`config.mk`:
```
export PLATFORM = asap7
export DESIGN_NAME = fir_mac_sequencer_flat
export DESIGN_NICKNAME = d
export VERILOG_FILES = /design/src/rtl/fir_mac_sequencer_if.sv /design/src/rtl/fir_mac_sequencer.sv /design/src/flat_wrapper.sv
export SDC_FILE = /design/constraint.sdc
export NUM_CORES = 1
export LEC_CHECK = 0
export ABC_AREA = 1
export BUFFER_PORTS_ARGS = -buffer_cell BUFx2_ASAP7_75t_R
export CAP_MARGIN = 10
export CORE_MARGIN = 1
export CORE_UTILIZATION = 46
export CORNER = TC
export DETAILED_ROUTE_END_ITERATION = 16
export GPL_TIMING_DRIVEN = 0
export PLACE_DENSITY_LB_ADDON = 0.1
export RECOVER_POWER = 100
export SETUP_SLACK_MARGIN = 5.0
export SYNTH_ARGS = -nofsm -noshare
export SYNTH_HDL_FRONTEND = slang
export SYNTH_SLANG_ARGS = --single-unit
```
`constraint.sdc`:
```
# times in ps, capacitances in fF
create_clock -name i_clk -period 390 [get_ports i_clk]
set_clock_uncertainty 15 [all_clocks]
set_input_delay 58.5 -clock i_clk [delete_from_list [all_inputs] [get_ports i_clk]]
set_output_delay 58.5 -clock i_clk [all_outputs]
set_load 1 [all_outputs]
```
`src/rtl/fir_mac_sequencer_if.sv`:
```
// Sample, coefficient, multiplier and result signals of fir_mac_sequencer.
// The sequencer uses the slave modport; the environment uses the master modport.
interface fir_mac_sequencer_if;
    logic [23:0] i_sample;
    logic        i_sample_valid;
    logic        o_sample_ready;
    logic        i_coef_wr;
    logic [3:0]  i_coef_addr;
    logic [15:0] i_coef_data;
    logic [23:0] o_mul_sample;
    logic [15:0] o_mul_coefficient;
    logic        o_mul_start;
    logic [39:0] i_mul_product;
    logic        i_mul_ready;
    logic [23:0] o_result;
    logic        o_result_valid;
    logic        o_busy;

    modport slave (
        input  i_sample, i_sample_valid, i_coef_wr, i_coef_addr, i_coef_data,
        input  i_mul_product, i_mul_ready,
        output o_sample_ready, o_mul_sample, o_mul_coefficient, o_mul_start,
        output o_result, o_result_valid, o_busy
    );

    modport master (
        output i_sample, i_sample_valid, i_coef_wr, i_coef_addr, i_coef_data,
        output i_mul_product, i_mul_ready,
        input  o_sample_ready, o_mul_sample, o_mul_coefficient, o_mul_start,
        input  o_result, o_result_valid, o_busy
    );
endinterface

```
`src/rtl/fir_mac_sequencer.sv`:
```
// FIR filter sequencer: one multiply-accumulate per tap through an external multiplier.
// Define FIR_MAC_SATURATE_EN to saturate the output on overflow; otherwise it wraps.
module fir_mac_sequencer #(
    parameter int TAPS = 8
) (
    input logic                i_clk,
    input logic                i_rst_n,
    fir_mac_sequencer_if.slave bus
);
    localparam int IW = $clog2(TAPS);
    localparam int KW = IW + 1;

    typedef enum logic [1:0] {IDLE, ISSUE, WAIT, DONE} state_t;

    state_t        state;
    state_t        state_next;
    logic [23:0]   x [TAPS];
    logic [15:0]   c [TAPS];
    logic [43:0]   acc;
    logic [KW-1:0] k;
    logic [IW-1:0] k_idx;
    logic          wait_first;
    logic [23:0]   sample_hold;
    logic [15:0]   coef_hold;
    logic [23:0]   result_q;
    logic          result_valid_q;
    logic [23:0]   result_next;
    logic          accept;
    logic          mac_done;
    logic          last_tap;

    assign k_idx    = k[IW-1:0];
    assign accept   = bus.i_sample_valid && (state == IDLE);
    assign mac_done = (state == WAIT) && !wait_first && bus.i_mul_ready;
    assign last_tap = (k == KW'(TAPS - 1));

`ifdef FIR_MAC_SATURATE_EN
    assign result_next = (|acc[43:39]) ? 24'hFFFFFF : acc[38:15];
`else
    logic unused_acc_msbs;
    assign unused_acc_msbs = ^acc[43:39];
    assign result_next     = acc[38:15];
`endif

    always_ff @(posedge i_clk or negedge i_rst_n) begin
        if (!i_rst_n) state <= IDLE;
        else          state <= state_next;
    end

    // Operands come straight from the tap in ISSUE and from hold registers afterwards,
    // so a coefficient write during WAIT cannot disturb the multiply in flight.
    always_comb begin
        state_next             = state;
        bus.o_sample_ready     = 1'b0;
        bus.o_busy             = 1'b1;
        bus.o_mul_start        = 1'b0;
        bus.o_mul_sample       = sample_hold;
        bus.o_mul_coefficient  = coef_hold;
        case (state)
            IDLE: begin
                bus.o_sample_ready = 1'b1;
                bus.o_busy         = 1'b0;
                if (bus.i_sample_valid) state_next = ISSUE;
            end
            ISSUE: begin
                bus.o_mul_start       = 1'b1;
                bus.o_mul_sample      = x[k_idx];
                bus.o_mul_coefficient = c[k_idx];
                state_next            = WAIT;
            end
            WAIT: begin
                if (mac_done) state_next = last_tap ? DONE : ISSUE;
            end
            DONE:    state_next = IDLE;
            default: state_next = IDLE;
        endcase
    end

    always_ff @(posedge i_clk or negedge i_rst_n) begin
        if (!i_rst_n) begin
            for (int i = 0; i < TAPS; i++) begin
                x[i] <= '0;
                c[i] <= '0;
            end
            acc            <= '0;
            k              <= '0;
            wait_first     <= 1'b0;
            sample_hold    <= '0;
            coef_hold      <= '0;
            result_q       <= '0;
            result_valid_q <= 1'b0;
        end else begin
            result_valid_q <= 1'b0;
            if (accept) begin
                for (int i = TAPS - 1; i > 0; i--) x[i] <= x[i-1];
                x[0] <= bus.i_sample;
                acc  <= '0;
                k    <= '0;
            end
            if (state == ISSUE) begin
                sample_hold <= x[k_idx];
                coef_hold   <= c[k_idx];
                wait_first  <= 1'b1;
            end
            if (state == WAIT) wait_first <= 1'b0;
            if (mac_done) begin
                acc <= acc + {4'd0, bus.i_mul_product};
                k   <= k + 1'b1;
            end
            if (state == DONE) begin
                result_q       <= result_next;
                result_valid_q <= 1'b1;
            end
            if (bus.i_coef_wr && ({1'b0, bus.i_coef_addr} < 5'(TAPS)))
                c[bus.i_coef_addr[IW-1:0]] <= bus.i_coef_data;
        end
    end

    assign bus.o_result       = result_q;
    assign bus.o_result_valid = result_valid_q;
endmodule

```
`src/flat_wrapper.sv`:
```
// flat-port wrapper written by rule: the top's interface ports become plain ports
module fir_mac_sequencer_flat 
#(
    parameter int TAPS = 8
)
  (i_clk, i_rst_n, bus_i_sample, bus_i_sample_valid, bus_i_coef_wr, bus_i_coef_addr, bus_i_coef_data, bus_i_mul_product, bus_i_mul_ready, bus_o_sample_ready, bus_o_mul_sample, bus_o_mul_coefficient, bus_o_mul_start, bus_o_result, bus_o_result_valid, bus_o_busy);
  fir_mac_sequencer_if bus_i ();
  input logic i_clk;
  input logic i_rst_n;
  input wire logic [$bits(bus_i.i_sample)-1:0] bus_i_sample;
  input wire logic [$bits(bus_i.i_sample_valid)-1:0] bus_i_sample_valid;
  input wire logic [$bits(bus_i.i_coef_wr)-1:0] bus_i_coef_wr;
  input wire logic [$bits(bus_i.i_coef_addr)-1:0] bus_i_coef_addr;
  input wire logic [$bits(bus_i.i_coef_data)-1:0] bus_i_coef_data;
  input wire logic [$bits(bus_i.i_mul_product)-1:0] bus_i_mul_product;
  input wire logic [$bits(bus_i.i_mul_ready)-1:0] bus_i_mul_ready;
  output wire logic [$bits(bus_i.o_sample_ready)-1:0] bus_o_sample_ready;
  output wire logic [$bits(bus_i.o_mul_sample)-1:0] bus_o_mul_sample;
  output wire logic [$bits(bus_i.o_mul_coefficient)-1:0] bus_o_mul_coefficient;
  output wire logic [$bits(bus_i.o_mul_start)-1:0] bus_o_mul_start;
  output wire logic [$bits(bus_i.o_result)-1:0] bus_o_result;
  output wire logic [$bits(bus_i.o_result_valid)-1:0] bus_o_result_valid;
  output wire logic [$bits(bus_i.o_busy)-1:0] bus_o_busy;
  assign bus_i.i_sample = bus_i_sample;
  assign bus_i.i_sample_valid = bus_i_sample_valid;
  assign bus_i.i_coef_wr = bus_i_coef_wr;
  assign bus_i.i_coef_addr = bus_i_coef_addr;
  assign bus_i.i_coef_data = bus_i_coef_data;
  assign bus_i.i_mul_product = bus_i_mul_product;
  assign bus_i.i_mul_ready = bus_i_mul_ready;
  assign bus_o_sample_ready = bus_i.o_sample_ready;
  assign bus_o_mul_sample = bus_i.o_mul_sample;
  assign bus_o_mul_coefficient = bus_i.o_mul_coefficient;
  assign bus_o_mul_start = bus_i.o_mul_start;
  assign bus_o_result = bus_i.o_result;
  assign bus_o_result_valid = bus_i.o_result_valid;
  assign bus_o_busy = bus_i.o_busy;
  fir_mac_sequencer #(.TAPS(TAPS)) u_core (.i_clk(i_clk), .i_rst_n(i_rst_n), .bus(bus_i));
endmodule
```
==> results of run 1 <==
==> placed cells by master, fill, tap and decap left out, types with 3 or more instances in the layout <==
cell type    count
DFFASRHQNx1    431
BUFx10           7
BUFx3           47
BUFx12f          4
XNOR2x1          3
OA211x2         15
INVx1          397
NAND2x2          8
NAND3x1          3
AO22x2          22
BUFx4f          16
INVx2           16
NOR2x2          10
XOR2x2          40
NAND2x1        113
OAI21x1        102
OA21x2         114
BUFx16f         24
AND3x1          15
NOR2x1         406
BUFx6f          21
AO21x1         404
OAI22x1         27
AO221x1         65
AND2x2          54
INVx4            3
BUFx8            9
AO22x1          14
AND2x4           4
TIEHIx1        431
AOI21x1        102
XNOR2x2         19
BUFx2          343
==> power breakdown <==
group	leakage, nW	internal [mW]	switching (mW)
registers	71.2	1.86	0.358
clock network	17.1	0.577	0.479
logic	197	1.47	1.67
total	285	3.90	2.51
==> final timing paths <==
check	end	slack, ps	cells after the start
hold reg to reg	u_core.sample_hold[14]$_DFF_PN0_	40	1
hold / removal	u_core.acc[31]$_DFFE_PN0P_	4	5
setup / recovery	u_core.c[50]$_DFFE_PN0P_	-69	9
max in group i_clk	bus_o_mul_sample[21]	-63	8
setup reg to reg	u_core.acc[22]$_DFFE_PN0P_	4	12
min in group asynchronous	u_core.bus.o_result[18]$_DFFE_PN0P_	17	6
==> layer usage <==
metal / GRT usage / up-vias / part of all wire
M1: - / 9236 / -
M2: 0.302 / 14700 / 0.39
M3: 0.254 / 1530 / 0.50
M4: 0.0191 / 165 / 0.089
M5: 0.0153 / 3 / 0.021
M6: 0.000639 / 3 / 0.00045
M7: 0.000514 / - / 0.00045
==> flip-flops by register name (all words and copies together) (netlist names) <==
| signal | flops |
|---|---|
| u_core.x | 192 |
| u_core.c | 128 |
| u_core.state | 2 |
| u_core.coef_hold | 16 |
| u_core.bus.o_result_valid | 1 |
| u_core.sample_hold | 24 |
| u_core.bus.o_result | 24 |
| u_core.acc | 39 |
| u_core.wait_first | 1 |
| u_core.k | 4 |
==> layout make-up <==
cell class	instances	area, sq um
tie	431	18.9
tap	253	7.38
clock inverter	6	0.539
clock buffer	41	10.7
sequential	431	163
multi-input combinational	1549	157
timing repair inverter	1	0.0437
timing repair buffer	294	23.3
inverter	414	18.5
fill	4133	337
buffer	139	12.8
==> repair_timing <==
| action | in CTS | in global routing |
|---|---|---|
| hold buffers | 116 | 1 |
| gates cloned | 8 | 0 |
| gates resized for setup | 162 | 15 |
| setup endpoints to repair | 47 | 49 |
| pin swaps | 31 | 33 |
| setup buffers | 7 | 5 |
| hold endpoints to repair | 252 | 1 |
==> worst min-delay path, delay by kind of cell <==
family	cells	cell delay (ps)
xor+xnor	1	26
buf+inv	2	25
compound gates	2	23
==> through the flow <==
stage | hold slack [ps] | instance area, sq um | utilization | instances
2_1_floorplan | 22.3 | 367 | - | 2962
6_report | 3.74 | 413 | 0.551 | 3559
4_1_cts | 0.535 | 413 | 0.551 | 3553
3_5_place_dp | 39.8 | 388 | 0.518 | 3375
5_1_grt | 0.837 | 413 | 0.551 | 3559
3_3_place_gp | 40.4 | 386 | 0.515 | 3370
==> cell families after synthesis <==
family / synth area share
DFF: 0.469
AOI/OAI and AO/OA: 0.261
and+or+nand+nor: 0.158
adders and majority gates: 0.000963
xor gates and xnor gates: 0.0287
buffers and inverters: 0.0817
other: 0.000126
==> results.ini, run 1 <==
[outcome]
status=finished with violations
violations=slew limit, setup timing

[global_routing]
grt_overflow_total=0
grt_pass1_vias=23200
grt_max_degree=96
grt_pass1_wl_um=13300
grt_use_total=0.121

[worst_setup_path]
worst_setup_path_start_kind=input port
crit_top_cell=BUFx2
worst-path-buf-inv=9
crit_path_cell_trace=BUFx2 > BUFx2 > BUFx2 > BUFx4 > BUFx2 > BUFx2 > BUFx24 > BUFx2 > BUFx24
critPathArrivalTime_ps=561
worstPathRequired_ps=492
critPathMaxFanout=95
path_delay_family=buffers and inverters
crit_start=i_rst_n
r2r-start=u_core.acc[0]$_DFFE_PN0P_
worstSetupEndpointType=async pin
slowest_stage=BUFx2
crit_path_max_incr_delay_ps=144
worstSetupPathType=input port to async pin

[detailed_routing]
wl_um=8840
vias=25600
drc_errors=0
ant_nets=0
wl_m2_um=3410
viasPerCell=7.20
drt-initial-drc-count=649
wire_per_inst_um=2.48
m4_length_um=788
m3_length_um=4450
firstDrtPassIters=5

[synth]
synthTopCellsByCount=431 x DFFASRHQNx1, 409 x NOR2x1, 404 x AO21x1, 401 x INVx1, 136 x BUFx2
netlist.top_cell.by_area=DFFASRHQNx1
synth_area_per_cell_sq_um=0.138
synth-main-ff-cell=DFFASRHQNx1
netlist_instances=2532
seq_area_frac_synth=0.469
synth.top_cells.by_area=DFFASRHQNx1 47%, NOR2x1 10%, AO21x1 10%
ys_types=33
synth_top_cell_area_share=0.469
yosysMostFrequentCell=DFFASRHQNx1
synth-async-reset-ratio=1.00
ys_ff_latch=431
syn_area_sq_um=348
yosysWarnings=1

[job]
cap_violations=0

[timing]
max_freq_mhz=2180
tightestPinTransition_ps=418
setup_tns_ps=-8252
hold_viol=0
fin_crit_sh=1.18
slew_viol_final=120
finalCriticalPeriod_ps=459
rsz0062_at_grt=yes
setup-violations-final=202
slew_headroom=-0.308
setup_slack_ps=-69.4

[floorplanning]
coreArea_sq_um=750
dieArea_sq_um=871
rows=101
die_h_um=29.5
die_w_um=29.5
io_pins=157
start_util=0.465

[power]
ir_drop_mv=8.42
totalPowerFinal_mw=6.41
power_density_nw_per_um2=15500
p_leak_nw=285

[clock_network]
clkSinkCount=431
cts_root_buf=BUFx8
cts.path.max_buffers=3
worstSkewPairLatency_ps=101
cts_tree=built
path_clk_slew_ps=17
cts_inserted_buffers=26
htreeDepth=1

[cells_and_area]
area_delta_synth_final_pct=18.5
drive_gt1_frac=0.238
nNetsFinal=3377
antennaDiodeCount=0

[placed_design]
io_buffer_count=155
pre_cts_ws_ps=-15.5
hpwlAfterDp_um=6490
gp_congestion=0.597

[min_path]
hp-start=bus_i_mul_product[31]
hp-class=input port to flop

Note: power is estimated with default switching activity, not from simulation.
==> run 2: changes to the inputs <==
--- a/config.mk
+++ b/config.mk
@@ -7,5 +7,4 @@
 export LEC_CHECK = 0
 export ABC_AREA = 1
-export BUFFER_PORTS_ARGS = -buffer_cell BUFx2_ASAP7_75t_R
 export CAP_MARGIN = 10
 export CORE_MARGIN = 1
@@ -13,5 +12,5 @@
 export CORNER = TC
 export DETAILED_ROUTE_END_ITERATION = 16
-export GPL_TIMING_DRIVEN = 0
+export DONT_BUFFER_PORTS = 1
 export PLACE_DENSITY_LB_ADDON = 0.1
 export RECOVER_POWER = 100
==> constraint.sdc (replaced) <==
# times in ps, capacitances in fF
create_clock -name i_clk -period 390 [get_ports i_clk]
set_clock_uncertainty 15 [all_clocks]
set_input_delay 39 -clock i_clk [delete_from_list [all_inputs] [get_ports i_clk]]
set_output_delay 39 -clock i_clk [all_outputs]
set_load 1 [all_outputs]
==> run 2 against run 1 <==
Compared with the run above: the flow finishes with violations (capacitance limit, slew limit, setup timing); combinational power shrank 3%; sequential cell count unchanged; critical path depth decreased by 2; die area unchanged; via count is 3.0% lower; hold slack improved by 1.5 ps; register-to-register slack got worse by 10 ps; routed wire length is 9.9% lower; non-clock buffer count is 25 higher; fmax is 11% higher; total power fell by 2.2%; core utilization rose by 0.24 points.
==> results.ini, run 2 (same netlist as run 1, synthesis figures left out) <==
[global_routing]
grt_pass1_wl_um=12200
grt_overflow_total=0
grt_pass1_vias=22800
grt_use_total=0.108
grt_max_degree=219

[floorplanning]
start_util=0.465
die_h_um=29.5
io_pins=157
dieArea_sq_um=871
die_w_um=29.5
rows=101
coreArea_sq_um=750

[worst_setup_path]
worstPathRequired_ps=336
worst_setup_path_start_kind=flop
worstSetupPathType=flop to output pin
crit_path_max_incr_delay_ps=73
slowest_stage=DFFASRHQNx1
critPathMaxFanout=6
crit_path_cell_trace=INVx3 > NOR2x2 > BUFx6f > BUFx6f > AO221x1 > OA21x2 > AO22x2
crit_top_cell=BUFx6f
critPathArrivalTime_ps=360
worstSetupEndpointType=output pin

[timing]
setup-violations-final=92
max_freq_mhz=2410
finalCriticalPeriod_ps=414
slew_headroom=-1.12
setup_slack_ps=-24.4
hold_viol=0
fin_crit_sh=1.06
slew_viol_final=304
whs_ps=5.25
tightestPinTransition_ps=680
rsz0062_at_grt=yes

[power]
p_leak_nw=286
power_density_nw_per_um2=15100
ir_drop_mv=8.21

[detailed_routing]
drc_errors=0
ant_nets=0
viasPerCell=6.94
drt-initial-drc-count=609
firstDrtPassIters=4
vias=24900
wl_um=7970
wire_per_inst_um=2.23

[clock_network]
cts.path.max_buffers=3
worstSkewPairLatency_ps=103
cts_inserted_buffers=26
clkSinkCount=431
path_clk_slew_ps=18
cts_tree=built
htreeDepth=1
cts_root_buf=BUFx8

[placed_design]
place_area_sq_um=370
io_buffer_count=0
place_inst=3124
hpwlAfterDp_um=4700
gp_congestion=0.566

[cells_and_area]
design_area_sq_um=414
multiInputGateArea_sq_um=157
area_delta_synth_final_pct=19.0
seq_area_sq_um=163
nNetsFinal=3399
drive_gt1_frac=0.243
antennaDiodeCount=0
largest_register_ffs=192
top_regs=u_core.x: 192 flops, u_core.c: 128 flops, u_core.acc: 39 flops
final.fill_count=4096
fin_cells=3582
regMostFlops=u_core.x
most-common-layout-cells=431 x DFFASRHQNx1, 431 x TIEHIx1, 407 x NOR2x1, 404 x AO21x1, 397 x INVx1

[outcome]
violations=capacitance limit, slew limit, setup timing
status=finished with violations

[min_path]
hp-class=input port to flop

[job]
cap_violations=1

[run 2: cell types whose count changed in the layout (fill, tap and decap cells not counted), sizes merged]
cell	previous run	this run
BUF	474	490
NOR2	416	414
CKINVDC	0	2
INV	421	428
[run 2: repair_timing]
action / in CTS / in global routing
hold endpoints to repair: 637 / 1
hold buffers: 367 / 1
pin swaps: 19 / 31
endpoints found under the setup margin: 40 / 49
setup buffers: 14 / 15
gates cloned: 9 / 4
[run 2: path summary, 6_finish.rpt]
check                                                      start                                   to  slack (ps)  cells after the start
worst max-delay path                     u_core.k[0]$_DFFE_PN0P_            bus_o_mul_coefficient[12]         -24                      7
worst min-delay path                       bus_i_mul_product[22]           u_core.acc[22]$_DFFE_PN0P_           5                      5
worst max register to register       u_core.state[0]$_DFFE_PN0P_            u_core.x[176]$_DFFE_PN0P_          -6                      8
worst min register to register  u_core.sample_hold[17]$_DFF_PN0_     u_core.sample_hold[17]$_DFF_PN0_          43                      1
max in group asynchronous                                i_rst_n              u_core.c[2]$_DFFE_PN0P_         -10                      6
min in group asynchronous                                i_rst_n  u_core.bus.o_result_valid$_DFF_PN0_          62                      5
[run 2: worst max-delay path, delay by kind of cell (launching register included)]
kind	cells	cell delay, ps
AOI/OAI and AO/OA	3	85
DFF	1	73
buffers and inverters	3	71
and+or+nand+nor	1	26
[run 2: layer usage]
metal | track usage | wire length [um]
M7 | 0 | 0
M6 | 0 | 0
M5 | 0.0166 | 182
M4 | 0.0209 | 724
M3 | 0.224 | 4010
M2 | 0.266 | 3060
[run 2: area by class of cell]
| cell class | count | area share |
|---|---|---|
| multi-input combinational | 1547 | 0.379 |
| timing repair buffer | 458 | 0.0931 |
| tie | 431 | 0.0455 |
| inverter | 414 | 0.0445 |
| clock inverter | 16 | 0.00482 |
| sequential | 431 | 0.394 |
| tap | 253 | 0.0178 |
| clock buffer | 32 | 0.0215 |
[run 2: stage by stage]
step / setup slack (ps) / utilization / setup TNS (ps) / total power [mW]
finish: -24.4 / 0.553 / -1009 / 6.27
global route: -40.1 / 0.553 / -1967 / 6.51
CTS: -26.5 / 0.551 / -850 / 6.25
detailed placement: 18.1 / 0.494 / 0 / 4.88
global placement: 18.2 / 0.494 / 0 / 4.85
floorplan: 41.8 / - / 0 / 4.54
[run 2: power by group]
| group | switching, mW | internal, mW | leakage [nW] | total (mW) |
|---|---|---|---|---|
| Clock | 0.503 | 0.505 | 15.9 | 1.01 |
| Combinational | 1.58 | 1.46 | 199 | 3.05 |
| Sequential | 0.357 | 1.86 | 71.2 | 2.22 |
==> run 3: changes to the inputs <==
SETUP_SLACK_MARGIN = 40.0   (was 5.0)
==> run 3 against run 2 <==
Compared with the run above: the flow still finishes with violations (capacitance limit, slew limit, setup timing); cell count is 0.22% higher; total power is 0.11% lower; sequential cell count stayed put; die area stayed put; via count is 0.29% higher; critical endpoint is now bus_o_mul_coefficient[3]; largest cell class unchanged.
==> results.ini, run 3 (same netlist as run 1, synthesis figures left out) <==
[global_routing]
grt_pass1_vias=22900
grt_use_total=0.108
grt_overflow_total=0
grt_pass1_wl_um=12200
grt_max_degree=219

[clock_network]
cts_root_buf=BUFx8
path_clk_slew_ps=17
clkSinkCount=431
cts.path.max_buffers=3
worstSkewPairLatency_ps=103
htreeDepth=1
cts_tree=built
cts_inserted_buffers=26

[cells_and_area]
largest_register_ffs=192
most-common-layout-cells=431 x DFFASRHQNx1, 431 x TIEHIx1, 407 x NOR2x1, 404 x AO21x1, 396 x INVx1
regMostFlops=u_core.x
top_regs=u_core.x: 192 flops, u_core.c: 128 flops, u_core.acc: 39 flops
fin_cells=3590
antennaDiodeCount=0
area_delta_synth_final_pct=19.4
nNetsFinal=3407
drive_gt1_frac=0.246

[detailed_routing]
wl_um=8010
viasPerCell=6.95
m3_length_um=4040
drt-initial-drc-count=585
wire_per_inst_um=2.23
firstDrtPassIters=4
m4_length_um=753
ant_nets=0
vias=24900
drc_errors=0
wl_m2_um=3040

[worst_setup_path]
r2r-end=u_core.x[176]$_DFFE_PN0P_
path_delay_family=compound AO/OA/AOI/OAI gates
reg2reg_slack_ps=3
worst_setup_path_start_kind=flop
worstPathRequired_ps=336
crit_path_cell_trace=INVx3 > NOR2x2 > BUFx3 > BUFx12f > AO21x1 > AO221x1 > AO22x1
worst-path-buf-inv=3
critPathArrivalTime_ps=361
r2r-start=u_core.state[0]$_DFFE_PN0P_
critPathMaxFanout=10
rr_worst_depth=7
worstSetupPathType=flop to output pin
worstSetupEndpointType=output pin
crit_path_max_incr_delay_ps=72
slowest_stage=DFFASRHQNx1

[timing]
rsz0062_at_grt=yes
slew_viol_final=349
setup-violations-final=113
tightestPinTransition_ps=678
slew_headroom=-1.12
setup_slack_ps=-24.6
whs_ps=5.47
finalCriticalPeriod_ps=415
max_freq_mhz=2410
fin_crit_sh=1.06
hold_viol=0

[power]
internal_power_mw=3.82
p_sw_mw=2.44
clockPowerShare=0.161
seq_power_share=0.354
p_leak_nw=289
switching_share=0.390
pwr-share-comb=0.485
ir_drop_mv=8.05
power_density_nw_per_um2=15100

[outcome]
violations=capacitance limit, slew limit, setup timing
status=finished with violations

[min_path]
min_path_cells=5
hp-start=bus_i_mul_product[25]
worstHoldEndpoint=u_core.acc[25]$_DFFE_PN0P_
hp-class=input port to flop

[placed_design]
gp_congestion=0.566
hpwlAfterDp_um=4700
io_buffer_count=0
place_inst=3124

[floorplanning]
io_pins=157
dieArea_sq_um=871
die_w_um=29.5
die_h_um=29.5
start_util=0.465
rows=101
coreArea_sq_um=750

[job]
cap_violations=1

[run 3: cell types whose count changed in the layout (fill, tap and decap cells not counted), moves of 2 or more]
cell    delta
BUFx6f     -3
BUFx3     +19
BUFx10     +3
BUFx2     -12
AO22x1     -2
AO22x2     +2
[run 3: what timing repair did]
action / 4_1_cts / 5_1_grt
endpoints found under the hold margin: 637 / 1
hold buffers: 357 / 1
cloned: 9 / 4
pin swaps: 45 / 62
setup buffers: 24 / 22
endpoints found under the setup margin: 59 / 71
[run 3: worst max path at each step]
stage	startpoint	slack, ps	end	cells past startpoint
final	u_core.k[0]$_DFFE_PN0P_	-25	bus_o_mul_coefficient[3]	7
after global routing	u_core.k[0]$_DFFE_PN0P_	-37	bus_o_mul_coefficient[3]	7
after CTS	u_core.k[0]$_DFFE_PN0P_	-26	bus_o_mul_coefficient[3]	7
after detailed placement	u_core.acc[0]$_DFFE_PN0P_	18	u_core.acc[30]$_DFFE_PN0P_	13
after global placement	u_core.acc[0]$_DFFE_PN0P_	18	u_core.acc[22]$_DFFE_PN0P_	12
after floorplan	u_core.acc[0]$_DFFE_PN0P_	42	u_core.acc[18]$_DFFE_PN0P_	12
[run 3: per-stage QoR]
| step | util | cell area (sq um) | TNS, ps | setup WS [ps] | power (mW) |
|---|---|---|---|---|---|
| 3_5_place_dp | 0.494 | 370 | 0 | 18.1 | 4.88 |
| 2_1_floorplan | - | 367 | 0 | 41.8 | 4.54 |
| 5_1_grt | 0.555 | 416 | -1765 | -37.4 | 6.50 |
| 4_1_cts | 0.551 | 413 | -850 | -26.5 | 6.23 |
| 6_report | 0.555 | 416 | -1411 | -24.6 | 6.26 |
| 3_3_place_gp | 0.494 | 370 | 0 | 18.2 | 4.85 |
[run 3: per-layer routing]
layer  part of all wire  track usage
M7                    0            0
M6                    0            0
M5                0.022       0.0166
M4                0.094       0.0210
M3                 0.50        0.225
M2                 0.38        0.266
[run 3: area by class of cell]
cell class                 instances  area, sq um
timing repair buffer             466         39.7
tie                              431         18.9
multi-input combinational       1547          157
clock inverter                    16         2.00
fill                            4104          334
clock buffer                      32         8.91
inverter                         414         18.5
tap                              253         7.38
sequential                       431          163
[run 3: power groups by stage]
| stage | sequential (mW) | combinational, mW | clock [mW] |
|---|---|---|---|
| final | 2.22 | 3.04 | 1.01 |
| after global routing | 2.24 | 3.20 | 1.06 |
| after CTS | 2.22 | 2.99 | 1.02 |
| after detailed placement | 2.24 | 2.63 | 0 |
| after global placement | 2.24 | 2.61 | 0 |
| after floorplan | 2.19 | 2.35 | 0 |
[run 3: tightest hold or removal path, delay by kind of cell]
kind                      cells  cell delay [ps]
AOI/OAI and AO/OA             2               22
xor gates and xnor gates      1               32
buffers and inverters         2               39
